## src/rtl/cavlc_level_encode.sv

```systemverilog
// -----------------------------------------------------------------------------
// cavlc_level_encode
//
// Purpose:
//   Turns the nonzero coefficient levels of one CAVLC block into H.264 level
//   codewords. Trailing ones are sent as single sign bits. Every other level is
//   sent as level_prefix zeros, a one, and a level_suffix. The suffix length
//   adapts as the block is coded. One level is consumed per input handshake.
//   One right-aligned codeword and its length are produced per output
//   handshake.
//
// Ports:
//   Clk           clock
//   nReset        asynchronous reset, active-low
//   Start         one-cycle pulse in IDLE; latches TotalCoeff/TrailingOnes
//   TotalCoeff    number of nonzero coefficients in the block (0..16)
//   TrailingOnes  number of trailing +/-1 coefficients (0..3)
//   LevelIn       signed level in reverse scan order, trailing ones first
//   LevelValid    LevelIn is valid
//   LevelReady    a level is taken when LevelValid && LevelReady
//   CodeWord      codeword, right-aligned, MSB first at bit CodeLen-1
//   CodeLen       codeword length in bits (1..28)
//   CodeValid     CodeWord/CodeLen are valid
//   CodeReady     the packer takes the codeword when CodeValid && CodeReady
//   Done          one-cycle pulse once the block is fully emitted
//   Overflow      sticky flag: a level could not be represented exactly
//   TotalBits     bits emitted this block (present only with the macro below)
//
// Configuration:
//   CAVLC_LEVEL_BITCNT_EN  when defined, adds the TotalBits port and its
//                          saturating per-block bit counter.
// -----------------------------------------------------------------------------
module cavlc_level_encode (
  input  logic        Clk,
  input  logic        nReset,
  input  logic        Start,
  input  logic [4:0]  TotalCoeff,
  input  logic [1:0]  TrailingOnes,
  input  logic [12:0] LevelIn,
  input  logic        LevelValid,
  output logic        LevelReady,
  output logic [27:0] CodeWord,
  output logic [4:0]  CodeLen,
  output logic        CodeValid,
  input  logic        CodeReady,
  output logic        Done,
  output logic        Overflow
`ifdef CAVLC_LEVEL_BITCNT_EN
  ,
  output logic [9:0]  TotalBits
`endif
);

  typedef enum logic [1:0] {
    ST_IDLE,
    ST_T1,
    ST_LEVEL,
    ST_FLUSH
  } state_t;

  state_t      state;
  state_t      state_next;

  logic [4:0]  total_coeff;
  logic [1:0]  trailing_ones;
  logic [4:0]  acc_cnt;
  logic [2:0]  suffix_len;

  logic        accept;
  logic        done_next;
  logic [4:0]  cnt_inc;

  logic        sign;
  logic [12:0] mag_raw;
  logic [12:0] mag;
  logic        first_level;
  logic        t1_lt3;
  logic        fix_level;
  logic [13:0] level_code_base;
  logic [13:0] level_code;

  logic [13:0] esc_thresh;
  logic [13:0] suffix_mask;
  logic [13:0] esc_val;
  logic [11:0] esc_suffix;
  logic [3:0]  short_suffix;
  logic        escape;
  logic        esc_ovf;
  logic [27:0] cw_enc;
  logic [4:0]  len_enc;

  logic [2:0]  sl_one;
  logic [12:0] adapt_thresh;
  logic [2:0]  sl_adapt;

  logic [27:0] out_word;
  logic [4:0]  out_len;

  // State register
  always_ff @(posedge Clk or negedge nReset) begin
    if (!nReset) begin
      state <= ST_IDLE;
    end else begin
      state <= state_next;
    end
  end

  // Next-state logic, input handshake and the Done request.
  // Accepted levels are counted from the start of the block, so the
  // trailing-one phase ends when the count reaches TrailingOnes and the
  // block ends when it reaches TotalCoeff.
  always_comb begin
    state_next = state;
    LevelReady = 1'b0;
    done_next  = 1'b0;
    cnt_inc    = acc_cnt + 5'd1;

    if (state == ST_T1 || state == ST_LEVEL) begin
      LevelReady = !CodeValid || CodeReady;
    end
    accept = LevelValid && LevelReady;

    case (state)
      ST_IDLE: begin
        if (Start) begin
          if (TrailingOnes != 2'd0) begin
            state_next = ST_T1;
          end else if (TotalCoeff != 5'd0) begin
            state_next = ST_LEVEL;
          end else begin
            state_next = ST_FLUSH;
          end
        end
      end
      ST_T1: begin
        if (accept && cnt_inc == {3'b000, trailing_ones}) begin
          state_next = (total_coeff == {3'b000, trailing_ones}) ? ST_FLUSH : ST_LEVEL;
        end
      end
      ST_LEVEL: begin
        if (accept && cnt_inc == total_coeff) begin
          state_next = ST_FLUSH;
        end
      end
      ST_FLUSH: begin
        // The block is done once the final codeword leaves the register.
        if (!CodeValid || CodeReady) begin
          done_next  = 1'b1;
          state_next = ST_IDLE;
        end
      end
      default: state_next = ST_IDLE;
    endcase
  end

  // Level-to-levelCode mapping.
  // Zero levels cannot be coded. A first level of magnitude 1 cannot be
  // coded either when fewer than three trailing ones were sent, because that
  // value would have been a trailing one. Both cases become magnitude 2 with
  // the sign kept and are flagged. The first such level is offset by -2
  // because magnitude 1 is impossible there.
  always_comb begin
    sign            = LevelIn[12];
    mag_raw         = sign ? (~LevelIn + 13'd1) : LevelIn;
    first_level     = (state == ST_LEVEL) && (acc_cnt == {3'b000, trailing_ones});
    t1_lt3          = (trailing_ones != 2'd3);
    fix_level       = (mag_raw == 13'd0) || (first_level && t1_lt3 && mag_raw == 13'd1);
    mag             = fix_level ? 13'd2 : mag_raw;
    level_code_base = sign ? ({mag, 1'b0} - 14'd1) : ({mag, 1'b0} - 14'd2);
    level_code      = (first_level && t1_lt3) ? (level_code_base - 14'd2) : level_code_base;
  end

  // Prefix/suffix construction.
  // The codeword is written as the value of "1 followed by suffix". The
  // leading prefix zeros come only from CodeLen. An escape always uses
  // prefix 15 and a 12-bit suffix, for 28 bits in total.
  always_comb begin
    cw_enc       = '0;
    len_enc      = '0;
    escape       = 1'b0;
    esc_val      = '0;
    esc_ovf      = 1'b0;
    esc_suffix   = '0;
    short_suffix = level_code[3:0] - 4'd14;
    esc_thresh   = 14'd15 << suffix_len;
    suffix_mask  = (14'd1 << suffix_len) - 14'd1;

    if (suffix_len == 3'd0) begin
      if (level_code < 14'd14) begin
        cw_enc  = 28'd1;
        len_enc = level_code[4:0] + 5'd1;
      end else if (level_code < 14'd30) begin
        cw_enc  = {23'd0, 1'b1, short_suffix};
        len_enc = 5'd19;
      end else begin
        escape  = 1'b1;
        esc_val = level_code - 14'd30;
      end
    end else if (level_code < esc_thresh) begin
      cw_enc  = {14'd0, (14'd1 << suffix_len) | (level_code & suffix_mask)};
      len_enc = 5'(level_code >> suffix_len) + 5'd1 + {2'b00, suffix_len};
    end else begin
      escape  = 1'b1;
      esc_val = level_code - esc_thresh;
    end

    if (escape) begin
      esc_ovf    = (esc_val > 14'd4095);
      esc_suffix = esc_ovf ? 12'hFFF : esc_val[11:0];
      cw_enc     = {15'd0, 1'b1, esc_suffix};
      len_enc    = 5'd28;
    end
  end

  // Suffix-length adaptation after each level coded in the LEVEL phase.
  // The length first leaves zero. It then grows by one when the magnitude
  // exceeds 3 << (sL-1), up to a maximum of 6.
  always_comb begin
    sl_one       = (suffix_len == 3'd0) ? 3'd1 : suffix_len;
    adapt_thresh = 13'd3 << (sl_one - 3'd1);
    sl_adapt     = (mag > adapt_thresh && sl_one < 3'd6) ? (sl_one + 3'd1) : sl_one;
  end

  // A trailing one is just its sign bit (1 means -1).
  always_comb begin
    if (state == ST_T1) begin
      out_word = {27'd0, LevelIn[12]};
      out_len  = 5'd1;
    end else begin
      out_word = cw_enc;
      out_len  = len_enc;
    end
  end

  // Block context, the output register and the status flags.
  // The output register holds its codeword until the packer takes it. A
  // new level is only accepted when that frees the register in the same cycle.
  always_ff @(posedge Clk or negedge nReset) begin
    if (!nReset) begin
      total_coeff   <= '0;
      trailing_ones <= '0;
      acc_cnt       <= '0;
      suffix_len    <= '0;
      CodeWord      <= '0;
      CodeLen       <= '0;
      CodeValid     <= 1'b0;
      Done          <= 1'b0;
      Overflow      <= 1'b0;
    end else begin
      if (state == ST_IDLE && Start) begin
        total_coeff   <= TotalCoeff;
        trailing_ones <= TrailingOnes;
        acc_cnt       <= '0;
        suffix_len    <= (TotalCoeff > 5'd10 && TrailingOnes != 2'd3) ? 3'd1 : 3'd0;
        Overflow      <= 1'b0;
      end

      if (accept) begin
        acc_cnt   <= cnt_inc;
        CodeWord  <= out_word;
        CodeLen   <= out_len;
        CodeValid <= 1'b1;
        if (state == ST_LEVEL) begin
          suffix_len <= sl_adapt;
          if (fix_level || esc_ovf) begin
            Overflow <= 1'b1;
          end
        end
      end else if (CodeReady) begin
        CodeValid <= 1'b0;
      end

      Done <= done_next;
    end
  end

`ifdef CAVLC_LEVEL_BITCNT_EN
  logic [10:0] bits_sum;

  assign bits_sum = {1'b0, TotalBits} + {6'd0, CodeLen};

  // Per-block bit count. It saturates at 1023 so a long block cannot wrap.
  always_ff @(posedge Clk or negedge nReset) begin
    if (!nReset) begin
      TotalBits <= '0;
    end else if (state == ST_IDLE && Start) begin
      TotalBits <= '0;
    end else if (CodeValid && CodeReady) begin
      TotalBits <= (bits_sum > 11'd1023) ? 10'h3FF : bits_sum[9:0];
    end
  end
`endif

endmodule

```

## config.mk

```make
export PLATFORM = asap7
export DESIGN_NAME = cavlc_level_encode
export DESIGN_NICKNAME = d
export VERILOG_FILES = /design/src/rtl/cavlc_level_encode.sv
export SDC_FILE = /design/constraint.sdc
export NUM_CORES = 1
export LEC_CHECK = 0
export ABC_AREA = 1
export BUFFER_PORTS_ARGS = -buffer_cell BUFx4_ASAP7_75t_R
export CAP_MARGIN = 20
export CORE_ASPECT_RATIO = 1.1
export CORE_UTILIZATION = 31
export CORNER = WC
export CTS_CLUSTER_DIAMETER = 50
export CTS_CLUSTER_SIZE = 25
export DETAILED_ROUTE_END_ITERATION = 12
export PLACE_DENSITY = 0.59
export SETUP_SLACK_MARGIN = 30.0
export SLEW_MARGIN = 10
export SYNTH_ARGS = -nofsm -noshare
export SYNTH_HDL_FRONTEND = slang
export SYNTH_SLANG_ARGS = --single-unit
```

## constraint.sdc

```tcl
# times in ps, capacitances in fF
create_clock -name Clk -period 1044 [get_ports Clk]
set_input_delay 208.8 -clock Clk [delete_from_list [all_inputs] [get_ports Clk]]
set_output_delay 208.8 -clock Clk [all_outputs]
set_load 0.5 [all_outputs]
```

# ---- After elaboration in Yosys (flattened, before gate mapping)
# Index checks and enable logic that the tools add are counted.
dict set report classes {
  n_eq_ne 14
  addsub 14
  bitwise 3
  reduce_logical 22
  n_shift 4
  n_lt_le_gt_ge 7
  n_mux 51
}
# op count
set op_table {}
lappend op_table {{$mux 14} 7}
lappend op_table {{$mux 28} 3}
lappend op_table {{$mux 5} 10}
lappend op_table {{$sub 14x1->14 const B} 2}
lappend op_table {{$sub 14x2->14 const B} 2}
lappend op_table {{$mux 13} 2}
lappend op_table {{$mux 1} 17}
lappend op_table {{$add 5x1->5 const B} 3}
lappend op_table {{$eq 5x2->1} 3}
lappend op_table {{$mux 3} 5}
lappend op_table {{$and 14x14->14} 1}
lappend op_table {{$gt 14x12->1 const B} 1}
lappend op_table {{$lt 14x14->1} 1}
lappend op_table {{$lt 14x4->1 const B} 1}
lappend op_table {{$lt 14x5->1 const B} 1}
lappend op_table {{$or 14x14->14} 1}
lappend op_table {{$shl 1x3->14 const A} 1}
lappend op_table {{$shl 4x3->14 const A} 1}
lappend op_table {{$shr 14x3->5} 1}
lappend op_table {{$sub 14x14->14} 1}
lappend op_table {{$sub 14x5->14 const B} 1}
lappend op_table {{$add 13x1->13 const B} 1}
lappend op_table {{$eq 13x1->1 const B} 1}
lappend op_table {{$gt 13x13->1} 1}
lappend op_table {{24 further kinds} 47}
dict set report word_totals {
  out_inout_bits 37
  wordCells 125
  reg_bits 53
  in_bits 25
}

# ---- Longest topological paths before layout
# Gate-level depths: netlist of run 1.
dict set report depth {
  depth_word 21
  ltp_mapped 26
  depth_no_buf 26
}

# ---- Worst setup path before layout of run 1
# OpenSTA, ideal clock, no wires.
dict set report synth_path {
  path_kind {input -> register}
  start {in LevelIn[12]}
  end {reg CodeLen[3]}
  path_slack_ps -55.1
  cell_stages 25
  t_required_ps 1005.4
  arrival_time_ps 1060.5
  path_buffers 2
  setup_time_ps 38.6
  path_cell_list {BUFx2 > INVx2 > AOI21x1 > XNOR2x2 > INVx3 > NOR2x2 > NAND2x2 > NOR2x2 > AOI21x1 > XOR2x2 > INVx1 > AOI22x1 > FAx1 > INVx1 > MAJx2 > AOI21x1 > OAI21x1 > AOI21x1 > OAI21x1 > BUFx3 > NOR2x1 > INVx1 > AOI21x1 > AOI21x1 > OAI21x1}
}
dict set report synth_between {
  elab_chain_len 18
  word_cells_on_any_way 29
  cone_classes {add/sub: 7; order compare: 3; eq/ne: 1; shift: 1; mux: 13; bitwise: 1; reduce/logical: 3}
}
# item line
set synth_rtl {}
lappend synth_rtl {{from (decl)} 39} ;# input logic [12:0] LevelIn,
lappend synth_rtl {{$not 13->13} 164} ;# mag_raw = sign ? (~LevelIn + 13'd1) : LevelIn;
lappend synth_rtl {{$add 13x1->13} 164}
lappend synth_rtl {{$mux 13} 164}
lappend synth_rtl {{$eq 13x1->1} 167} ;# fix_level = (mag_raw == 13'd0) || (first_level && t1_lt3 && mag_raw == 13'd1);
lappend synth_rtl {{$logic_and 1x1->1} 167}
lappend synth_rtl {{$logic_or 1x1->1} 167}
lappend synth_rtl {{$mux 13} 168} ;# mag = fix_level ? 13'd2 : mag_raw;
lappend synth_rtl {{$sub 14x2->14 or $sub 14x1->14 (tied branches)} 169} ;# level_code_base = sign ? ({mag, 1'b0} - 14'd1) : ({mag, 1'b0} - 14'd2);
lappend synth_rtl {{[... 2 more ...]} --}
lappend synth_rtl {{$mux 14 (*)} 170} ;# level_code = (first_level && t1_lt3) ? (level_code_base - 14'd2) : level_code_base;
lappend synth_rtl {{$shr 14x3->5} 201} ;# len_enc = 5'(level_code >> suffix_len) + 5'd1 + {2'b00, suffix_len};
lappend synth_rtl {{$add 5x1->5} 201}
lappend synth_rtl {{$add 5x3->5} 201}
lappend synth_rtl {{$mux 5} 199} ;# end else if (level_code < esc_thresh) begin
lappend synth_rtl {{$mux 5} 188} ;# if (suffix_len == 3'd0) begin
lappend synth_rtl {{$mux 5 (*)} 207} ;# if (escape) begin
lappend synth_rtl {{$mux 5 (*)} 226} ;# if (state == ST_T1) begin
lappend synth_rtl {{to (signal assigned)} 261} ;# CodeLen <= out_len;
lappend synth_rtl {{to (decl)} 43} ;# output logic [4:0] CodeLen,
# Every way passes the cells marked *; elsewhere a longest branch is shown, timed or not.
# A chain may end at the register's enable or synchronous reset.

# ---- Final worst setup path of run 1
dict set report layout_path {
  start {in LevelIn[1]}
  end {reg CodeWord[2]}
}
dict set report layout_between {
  elab_chain_len 19
  word_cells_on_any_way 37
  cone_classes {add/sub: 7; order compare: 4; eq/ne: 1; mux: 19; bitwise: 3; reduce/logical: 3}
}
# item line
set layout_rtl {}
lappend layout_rtl {{$not 13->13} 164}
lappend layout_rtl {{$add 13x1->13} 164}
lappend layout_rtl {{$mux 13 (*)} 164}
lappend layout_rtl {{$eq 13x1->1} 167}
lappend layout_rtl {{$logic_and 1x1->1} 167}
lappend layout_rtl {{$logic_or 1x1->1} 167}
lappend layout_rtl {{$mux 13 (*)} 168}
lappend layout_rtl {{$sub 14x2->14 or $sub 14x1->14 (tied branches)} 169}
lappend layout_rtl {{[... 3 more ...]} --}
lappend layout_rtl {{$sub 14x5->14 or $lt 14x5->1 (tied branches)} {197, 192}}
lappend layout_rtl {{$mux 14} 192} ;# end else if (level_code < 14'd30) begin
lappend layout_rtl {{$mux 14} 189} ;# if (level_code < 14'd14) begin
lappend layout_rtl {{$mux 14} 188}
lappend layout_rtl {{$gt 14x12->1} 208} ;# esc_ovf = (esc_val > 14'd4095);
lappend layout_rtl {{$mux 12} 209} ;# esc_suffix = esc_ovf ? 12'hFFF : esc_val[11:0];
lappend layout_rtl {{$mux 28 (*)} 207}
lappend layout_rtl {{$mux 28 (*)} 226}
lappend layout_rtl {{to (signal assigned)} 260} ;# CodeWord <= out_word;
lappend layout_rtl {{to (decl)} 42} ;# output logic [27:0] CodeWord,
# Marked as above.

==> run_results.csv, run 1 <==
group,metric,value,unit
routing,drtPass1Iterations,3,
grt,grt_max_degree,39,
power_and_ir_drop,switchingPower,0.2273,mW
critical_path,crit_slowest_cell,"XOR2x2",
finish,utilization,38.66,%
power_and_ir_drop,leakage,1098,nW
synth,yosysTopAreaCell,"DFFASRHQNx1",
power_and_ir_drop,power_density,4399,mW/mm^2
synth,syn_area,85.28,sq um
cts,cts-resized-gates,0,
synth,synth_most_common_cell,"INVx1",
place,globalplace.congestion,0.5744,
cts,cts.reportedPaths.clkPinSlew,32,ps
die,die_h,19.40,um
grt,grt_pass1_vias,6290,
critical_path,rrSetupSlack,70,ps
synth,ys_types,42,
routing,vias_per_cell,6.107,
routing,vias,6736,
routing,wire_per_inst,1.689,um
synth,synthTopCellsByCount,"INVx1 (121), NAND2x1 (83), NOR2x1 (83)",
synth,ys_warn_count,1,
grt,grt_overflow,0,
routing,drc,0,
die,die_w,17.81,um
power_and_ir_drop,p_sw_share,49.04,%
critical_path,critPathLaunchType,"input port",
timing,relSlewSlack,27.22,%
cts,worst_skew_pair.late_latency,81,ps
cts,clockBufferDepth,2,
routing,ant_nets,0,
die,ios,62,
finish,fin_nets,1003,
critical_path,end_kind,"register",
synth,synth_flop_cell,"DFFASRHQNx1",
die,rows,64,
timing,setup-tns-final,0,ps
hold_path,hp-class,"register to register",
routing,wirelength,1863,um
critical_path,worst-setup-path-type,"input port to register",
power_and_ir_drop,vdd_drop_max,0.001620,V
synth,syn_inst,763,
outcome,status,"finished clean",
timing,min_period_over_period,93.95,%
timing,worst_hold_slack,81.56,ps
synth,synth_top_area_share,16.89,%
power_and_ir_drop,p_int,0.2350,mW
timing,clock_skew,6.289,ps
job,cap_violations,0,
timing,slew_viol_final,0,
synth,synth_area_leaders,"DFFASRHQNx1 (17%), XOR2x2 (9.6%), OAI21x1 (9.6%), NAND2x1 (8.5%), NOR2x1 (8.5%)",
power_and_ir_drop,p_clk_share,4.5,%
die,initial_core_util,31.30,%
cts,cts_htree_levels,2,
timing,hold_violations,0,
critical_path,critPathRequiredTime,1095,ps
die,dieArea,345.5,sq um
routing,drtIter0Drc,63,
cts,cts-root-buf,"BUFx4",
cts,numCtsBuffers,5,
power_and_ir_drop,seqPwrFrac,14.7,%
grt,grt_pass1_wl,3052,um
grt,track_usage,6.625,%
synth,seq_area_frac_synth,16.89,%
critical_path,arrival,1032,ps
timing,fin_crit,980.8,ps
synth,async_flop_share,100.0,%
finish,synthToLayoutAreaGrowth,23.51,%
synth,avgSynthCellArea,0.1118,sq um
cts,cts_sinks,38,
timing,finalSetupViolCount,0,
timing,max_clock_freq,1020,MHz
timing,rsz0062_at_grt,"yes",
power_and_ir_drop,power,0.4634,mW
timing,tightest_slew,232.9,ps
critical_path,critPathMaxStageDelay,54,ps
place,hpwl,1666,um
die,core_area,272.5,sq um
power_and_ir_drop,p_comb_share,80.9,%
synth,synth_seq_cells,38,
place,port-buffer-count,46,
finish,drive_gt1_share,34.97,%
cts,cts_tree,"done",
critical_path,cp_max_fo,6,
finish,n_antenna_cell,0,
## cell type report
| class | instances | area (sq um) |
|---|---|---|
| timing repair buffer | 195 | 16.30 |
| clock buffer | 6 | 0.6853 |
| fill | 1458 | 167.1 |
| multi-input combinational | 553 | 61.89 |
| tie | 53 | 2.318 |
| inverter | 129 | 5.919 |
| clock inverter | 1 | 0.07290 |
| tap | 128 | 3.732 |
| sequential | 38 | 14.41 |
## worst paths after layout
kind,start,to,cells past startpoint
hold / removal,CodeWord[11],CodeWord[11],1
setup / recovery,LevelIn[1],CodeWord[2],25
min in group asynchronous,nReset,CodeValid,1
setup reg to reg,state[0],CodeWord[2],26
max in group asynchronous,nReset,CodeWord[8],1
hold reg to reg,CodeWord[11],CodeWord[11],1
## cells in the final DEF, fill, tap and decap left out, types with 18 or more instances in the layout
cell type	synthesis	final
DFFASRHQNx1	38	38
NOR3x1	19	19
NAND3x1	18	18
INVx1	121	117
BUFx2	37	126
AO21x1	45	45
OA21x2	18	18
AND2x2	31	31
NOR2x1	83	82
BUFx4	0	51
TIEHIx1	1	38
OAI21x1	70	70
XOR2x2	51	51
AOI21x1	53	53
NAND2x1	83	83
## critical path: cells and delay by family
family / cells / cell delay (ps)
AOI/OAI and AO/OA: 10 / 291
buffers and inverters: 5 / 146
xor gates and xnor gates: 2 / 101
adders and majority gates: 2 / 98
and+or+nand+nor: 6 / 181
## repair_timing
item	4_1_cts	5_1_grt
hold buffers	0	0
endpoints found under the setup margin	0	4
setup buffers	0	2
## cells by family (layout without fill, tap and decap cells)
family / Yosys count / after routing / share of synthesized area [%]
adder cells (fa/ha/maj): 5 / 5 / 1.026
buffers and inverters: 170 / 331 / 10.50
AO/OA/AOI/OAI: 216 / 216 / 28.30
XOR/XNOR: 56 / 56 / 10.55
AND/OR/NAND/NOR: 276 / 276 / 32.64
flip-flops: 38 / 38 / 16.89
other: 2 / 53 / 0.1026
## through the flow
step           worst slack (ps)  instance area [sq um]  std cells
6_report                  63.18                  105.3       1103
5_1_grt                   26.39                  105.3       1103
4_1_cts                   53.36                  105.2       1101
3_5_place_dp             -35.04                  104.4       1094
3_3_place_gp             -25.19                  104.4       1094
2_1_floorplan            -31.73                  87.90        814
## sequential cells by signal, summed over array words and instances, names as in the netlist
signal / count
acc_cnt: 5
Overflow: 1
suffix_len: 3
CodeLen: 5
total_coeff: 5
Done: 1
CodeWord: 13
CodeValid: 1
state: 2
trailing_ones: 2
## power by group through the flow
stage	Sequential [mW]	Combinational, mW	Clock (mW)
2_1_floorplan	0.0614	0.307	0
3_3_place_gp	0.0688	0.374	0
3_5_place_dp	0.0691	0.375	0
4_1_cts	0.0682	0.376	0.0210
5_1_grt	0.0694	0.395	0.0221
6_report	0.0681	0.375	0.0206
## per-layer routing
metal,track usage [%],share of wire (%),wire length [um],vias up
M1,-,-,-,2808
M2,16.51,43,797,3660
M3,13.56,49,921,237
M4,0.8855,6.2,116,31
M5,0.9765,1.5,28,0
M6,0,0,0,0
M7,0,0,0,-
Note: power is estimated with default switching activity, not from simulation.
==> run 2, diff against run 1 <==
ABC_AREA = default   (was 1)
==> run 2 against run 1 <==
- clock skew up 1.2 ps
- setup slack worse by 9.8 ps
- highest routed layer unchanged
- synthesized cell count down 3.3%
- critical endpoint is now CodeWord[9]
- die area up 2.3%
- critical path type unchanged
==> run_results.csv, run 2 <==
group,metric,value,unit
finish,synthToLayoutAreaGrowth,20.49,%
finish,drive_gt1_share,45.08,%
timing,finalSetupViolCount,0,
timing,fin_crit,990.7,ps
synth,async_flop_share,100.0,%
die,die_w,18.02,um
timing,rsz0062_at_grt,"no",
die,initial_core_util,31.69,%
timing,max_clock_freq,1009,MHz
timing,slew_viol_final,0,
finish,n_antenna_cell,0,
timing,hold_violations,0,
cts,cts_setup_buffers,0,
synth,yosysTopAreaCell,"DFFASRHQNx1",
cts,cts_tree,"done",
finish,fin_nets,952,
finish,largest_register_ffs,13,
synth,synth_seq_cells,38,
synth,seq_area_frac_synth,16.46,%
place,port-buffer-count,46,
finish,layout_commonest_cell,"BUFx2",
synth,synthTopCellsByCount,"AO21x1 (64), INVx1 (58), AND2x2 (55)",
timing,min_period_over_period,94.89,%
place,globalplace.congestion,0.5901,
grt,grt_pass1_wl,3507,um
synth,ys_warn_count,1,
routing,vias,7613,
die,dieArea,353.6,sq um
finish,design_area,105.5,sq um
outcome,status,"finished clean",
cts,cts_htree_levels,2,
timing,setup-tns-final,0,ps
cts,clockBufferDepth,2,
grt,grt_pass1_vias,6758,
die,core_area,276.2,sq um
synth,synth_area_leaders,"DFFASRHQNx1 (16%), XNOR2x2 (7.9%), AO21x1 (6.4%), AND2x2 (5.5%), OA21x2 (4.5%)",
cts,cts_sinks,38,
critical_path,critPathLaunchType,"input port",
cts,cts.reportedPaths.clkPinSlew,31,ps
synth,syn_area,87.52,sq um
grt,track_usage,7.609,%
timing,tightest_slew,209.5,ps
cts,hold_buffers,0,
job,cap_violations,0,
cts,cts-root-buf,"BUFx4",
critical_path,critical_path.top_delay_family,"compound AO/OA/AOI/OAI gates",
finish,final_cell_mix,"BUFx2 (119), AO21x1 (64), INVx1 (57), AND2x2 (55), BUFx4 (51)",
routing,wire_per_inst,2.173,um
critical_path,end_kind,"register",
routing,drtPass1Iterations,6,
die,die_h,19.62,um
routing,drtIter0Drc,200,
critical_path,cp_max_fo,6,
synth,ys_types,44,
critical_path,crit_buf_inv,4,
cts,cts-resized-gates,0,
place,hpwl,1932,um
cts,worst_skew_pair.late_latency,83,ps
synth,syn_inst,738,
critical_path,worst-setup-path-type,"input port to register",
routing,drc,0,
critical_path,reg2regPathDepth,17,
die,rows,64,
grt,grt_overflow,0,
power_and_ir_drop,vdd_drop_max,0.001713,V
critical_path,crit_chain,"BUFx4, OR5x1, BUFx3, OAI21x1, AO21x2, AOI211x1, OA211x2, OA211x2, INVx2, FAx1, MAJx2, MAJx2, OR5x1, AO221x1, AND3x2, NOR2x1, BUFx3, AO32x1, OA21x2",
synth,synth_top_area_share,16.46,%
cts,numCtsBuffers,5,
power_and_ir_drop,leakage,1159,nW
routing,vias_per_cell,7.230,
place,placed_area,104.5,sq um
synth,synth_most_common_cell,"AO21x1",
routing,ant_nets,0,
finish,largest-register,"CodeWord",
synth,synth_flop_cell,"DFFASRHQNx1",
critical_path,crit_slowest_cell,"OR5x1",
critical_path,crit_cells,19,
timing,relSlewSlack,34.53,%
power_and_ir_drop,power_density,4494,mW/mm^2
timing,clock_skew,7.462,ps
critical_path,critPathRequiredTime,1097,ps
grt,grt_max_degree,39,
hold_path,hp-class,"register to register",
die,ios,62,
timing,worst_hold_slack,82.84,ps
critical_path,arrival,1044,ps
synth,avgSynthCellArea,0.1186,sq um
critical_path,critPathMaxStageDelay,84,ps
routing,wirelength,2288,um
hold_path,hold_depth,1,
-- run 2: worst reg2reg max path, stage by stage, from the launching register on --
cell	delay (ps)
DFFASRHQNx1	127
INVx1	65
NAND2x1	40
OR4x1	71
AO21x1	36
OA211x2	54
OA211x2	55
INVx2	17
FAx1	31
MAJx2	52
MAJx2	39
OR5x1	72
AO221x1	55
AND3x2	43
NOR2x1	36
BUFx3	43
AO32x1	37
OA21x2	32
-- run 2: cell families after synthesis --
family / after synthesis / share of synthesized area [%]
buf+inv: 116 / 8.263
fa+ha+maj: 6 / 1.149
simple gates: 280 / 29.99
xor+xnor: 54 / 9.912
flops: 38 / 16.46
compound gates: 242 / 34.13
other cells: 2 / 0.09995
-- run 2: path summary, 6_finish.rpt --
kind / to / slack, ps / from
hold reg to reg: CodeLen[2] / 83 / CodeLen[2]
min in group asynchronous: total_coeff[0] / 146 / nReset
hold / removal: CodeLen[2] / 83 / CodeLen[2]
max in group asynchronous: CodeWord[1] / 854 / nReset
setup reg to reg: CodeWord[9] / 110 / state[1]
setup / recovery: CodeWord[9] / 53 / LevelIn[5]
-- run 2: final cells by class --
class,instances,area (sq um)
tie cells,53,2.318
clock inverters,1,0.08748
fillers,1416,170.7
clock buffers,7,0.8894
flip-flops and latches,38,14.41
repair buffers,186,15.67
well taps,128,3.732
inverters,58,2.552
multi-input cells,582,65.80
-- run 2: report_power, final --
part / total [mW] / switching, mW / internal, mW / leakage [nW]
sequential: 0.0724 / 0.0188 / 0.0535 / 84.4
combinational: 0.377 / 0.178 / 0.199 / 1060
clock: 0.0241 / 0.0113 / 0.0128 / 17.2
total: 0.474 / 0.208 / 0.265 / 1160
-- run 2: per-stage QoR --
step	power, mW	setup slack (ps)	utilization (%)	instances
after detailed placement	0.4492	-35.48	37.83	1045
final	0.4739	53.35	38.18	1053
after floorplan	0.3667	-93.84	-	789
after global placement	0.4484	-25.87	37.83	1045
after global routing	0.4932	32.07	38.18	1053
after CTS	0.4737	53.70	38.18	1053
-- run 2: routing by layer --
metal	routed length, um	vias to the layer above	track usage, %
M1	-	2982	-
M2	947	4199	18.63
M3	1127	399	15.79
M4	177	33	1.198
M5	35	0	1.034
M6	0	0	0
M7	0	-	0
==> run 3, diff against run 2 <==
CORE_UTILIZATION = 45   (was 31)
PLACE_DENSITY = 0.75   (was 0.59)
==> run 3 against run 2 <==
- critical path depth is 1 lower
- fmax decreased by 0.84%
- largest power group unchanged
- clock skew down 1.4 ps
- sequential cell count is the same
- first-iteration DRC count decreased by 29%
- core utilization increased by 16 points
- global-route usage increased by 2.5 points
- sequential power is 5.1% lower
- count of clock-buffer cells in the layout did not move
- non-clock buffer count is 20 lower
- combinational power hardly changed
==> run_results.csv, run 3 (synthesized netlist as in run 2, its figures left out) <==
group,metric,value,unit
critical_path,rrSetupSlack,100,ps
timing,relSlewSlack,21.86,%
finish,drive_gt1_share,43.87,%
die,rows,53,
critical_path,worst-setup-path-type,"input port to register",
timing,hold_violations,0,
die,ios,62,
place,hpwl,1779,um
timing,tightest_slew,250.1,ps
hold_path,hp-class,"register to register",
routing,drc,0,
power_and_ir_drop,vdd_drop_max,0.001438,V
critical_path,critPathRequiredTime,1118,ps
timing,slew_viol_final,0,
routing,wire_per_inst,2.100,um
cts,clockBufferDepth,2,
cts,cts_tree,"done",
job,cap_violations,0,
cts,cts_sinks,38,
timing,finalSetupViolCount,0,
die,core_area,189.3,sq um
grt,grt_overflow,0,
finish,final_cell_mix,"BUFx2 (102), AO21x1 (64), INVx1 (57), AND2x2 (55), BUFx4 (51)",
timing,fin_crit,999.0,ps
critical_path,reg2regPathDepth,17,
place,dpl_worst_slack,-35.65,ps
grt,grt_pass1_wl,3344,um
hold_path,hold_start,"CodeWord[12]",
critical_path,reg2reg_to,"CodeWord[1]",
routing,ant_nets,0,
grt,grt_max_degree,39,
finish,synthToLayoutAreaGrowth,18.24,%
finish,ff_latch_area,14.41,sq um
timing,worst_slack,44.98,ps
routing,wl_m3,1082,um
finish,fin_nets,932,
finish,fillCellCount,1100,
power_and_ir_drop,leakage,1144,nW
critical_path,cp_max_fo,10,
critical_path,critPathLaunchType,"input port",
routing,vias_per_cell,7.528,
grt,grt_pass1_vias,6640,
cts,cts-root-buf,"BUFx4",
routing,wl_m4,232,um
power_and_ir_drop,power_density,4529,mW/mm^2
routing,wirelength,2123,um
finish,n_antenna_cell,0,
cts,worst_skew_pair.late_latency,82,ps
critical_path,cp-endpoint,"CodeWord[1]",
cts,cts_setup_buffers,0,
die,dieArea,254.3,sq um
die,initial_core_util,46.23,%
critical_path,arrival,1073,ps
place,port-buffer-count,46,
routing,drt-m2-wl,750,um
routing,drtPass1Iterations,4,
critical_path,r2r-start,"state[1]",
timing,min_period_over_period,95.69,%
finish,largest_register_ffs,13,
finish,layout_commonest_cell,"BUFx2",
cts,cts-resized-gates,0,
cts,hold_buffers,0,
critical_path,crit_start,"LevelIn[4]",
timing,clock_skew,6.020,ps
cts,numCtsBuffers,5,
grt,track_usage,10.07,%
critical_path,end_kind,"register",
die,die_h,16.63,um
place,globalplace.congestion,0.5904,
routing,drtIter0Drc,142,
cts,cts.reportedPaths.clkPinSlew,36,ps
hold_path,hold_depth,1,
die,die_w,15.30,um
finish,largest-register,"CodeWord",
cts,cts_htree_levels,2,
finish,multi_input_comb_area,65.80,sq um
outcome,status,"finished clean",
timing,setup-tns-final,0,ps
timing,max_clock_freq,1001,MHz
timing,rsz0062_at_grt,"no",
routing,vias,7611,
timing,worst_hold_slack,82.88,ps
==> run 3: cell types whose count changed in the layout (fill, tap and decap cells not counted), sizes merged <==
cell / delta
BUF: -20
==> run 3: area by class of cell <==
cell class	instances	share of cell area, %
clock inverters	1	0.08453
clock buffers	7	0.8594
flip-flops and latches	38	13.92
multi-input cells	582	63.58
well taps	106	2.987
tie cells	53	2.240
inverters	58	2.465
repair buffers	166	13.86
==> run 3: per-stage QoR <==
step	std cells	utilization, %	power [mW]	cell area (sq um)
6_report	1011	54.66	0.4687	103.5
5_1_grt	1011	54.66	0.4865	103.5
4_1_cts	1011	54.66	0.4660	103.5
3_5_place_dp	1003	54.15	0.4414	102.5
3_3_place_gp	1003	54.15	0.4387	102.5
2_1_floorplan	789	-	0.3667	89.89
==> run 3: how the worst min path moves through the flow <==
stage	slack, ps	to
after floorplan	80	CodeWord[12]
after global placement	83	CodeWord[12]
after detailed placement	84	CodeWord[12]
after CTS	83	CodeWord[12]
after global routing	88	CodeWord[12]
final	83	CodeWord[12]
==> run 3: where the power goes <==
group | switching (mW) | internal [mW]
sequential | 0.0152 | 0.0535
clock | 0.0116 | 0.0128
combinational | 0.179 | 0.195
==> run 3: layer usage <==
layer  track usage [%]  vias up  part of all wire [%]
M1                   -     2942                     -
M6                   0        0                  0.14
M7                   0        -                     0
M5               2.077        2                   2.5
M3               21.10      509                    51
M2               23.82     4099                    35
M4               1.689       59                    11
==> run 3: critical path: stages <==
cell     delay [ps]
BUFx4            36
OR5x1            85
OR3x1            55
AO21x2           44
AO211x2          39
OR4x1            56
OA211x2          61
INVx2            18
FAx1             33
MAJx2            53
MAJx2            39
OR5x1            71
AO221x1          53
AND3x2           35
BUFx6f           32
OA211x2          48
OR4x1            61
AO22x2           41
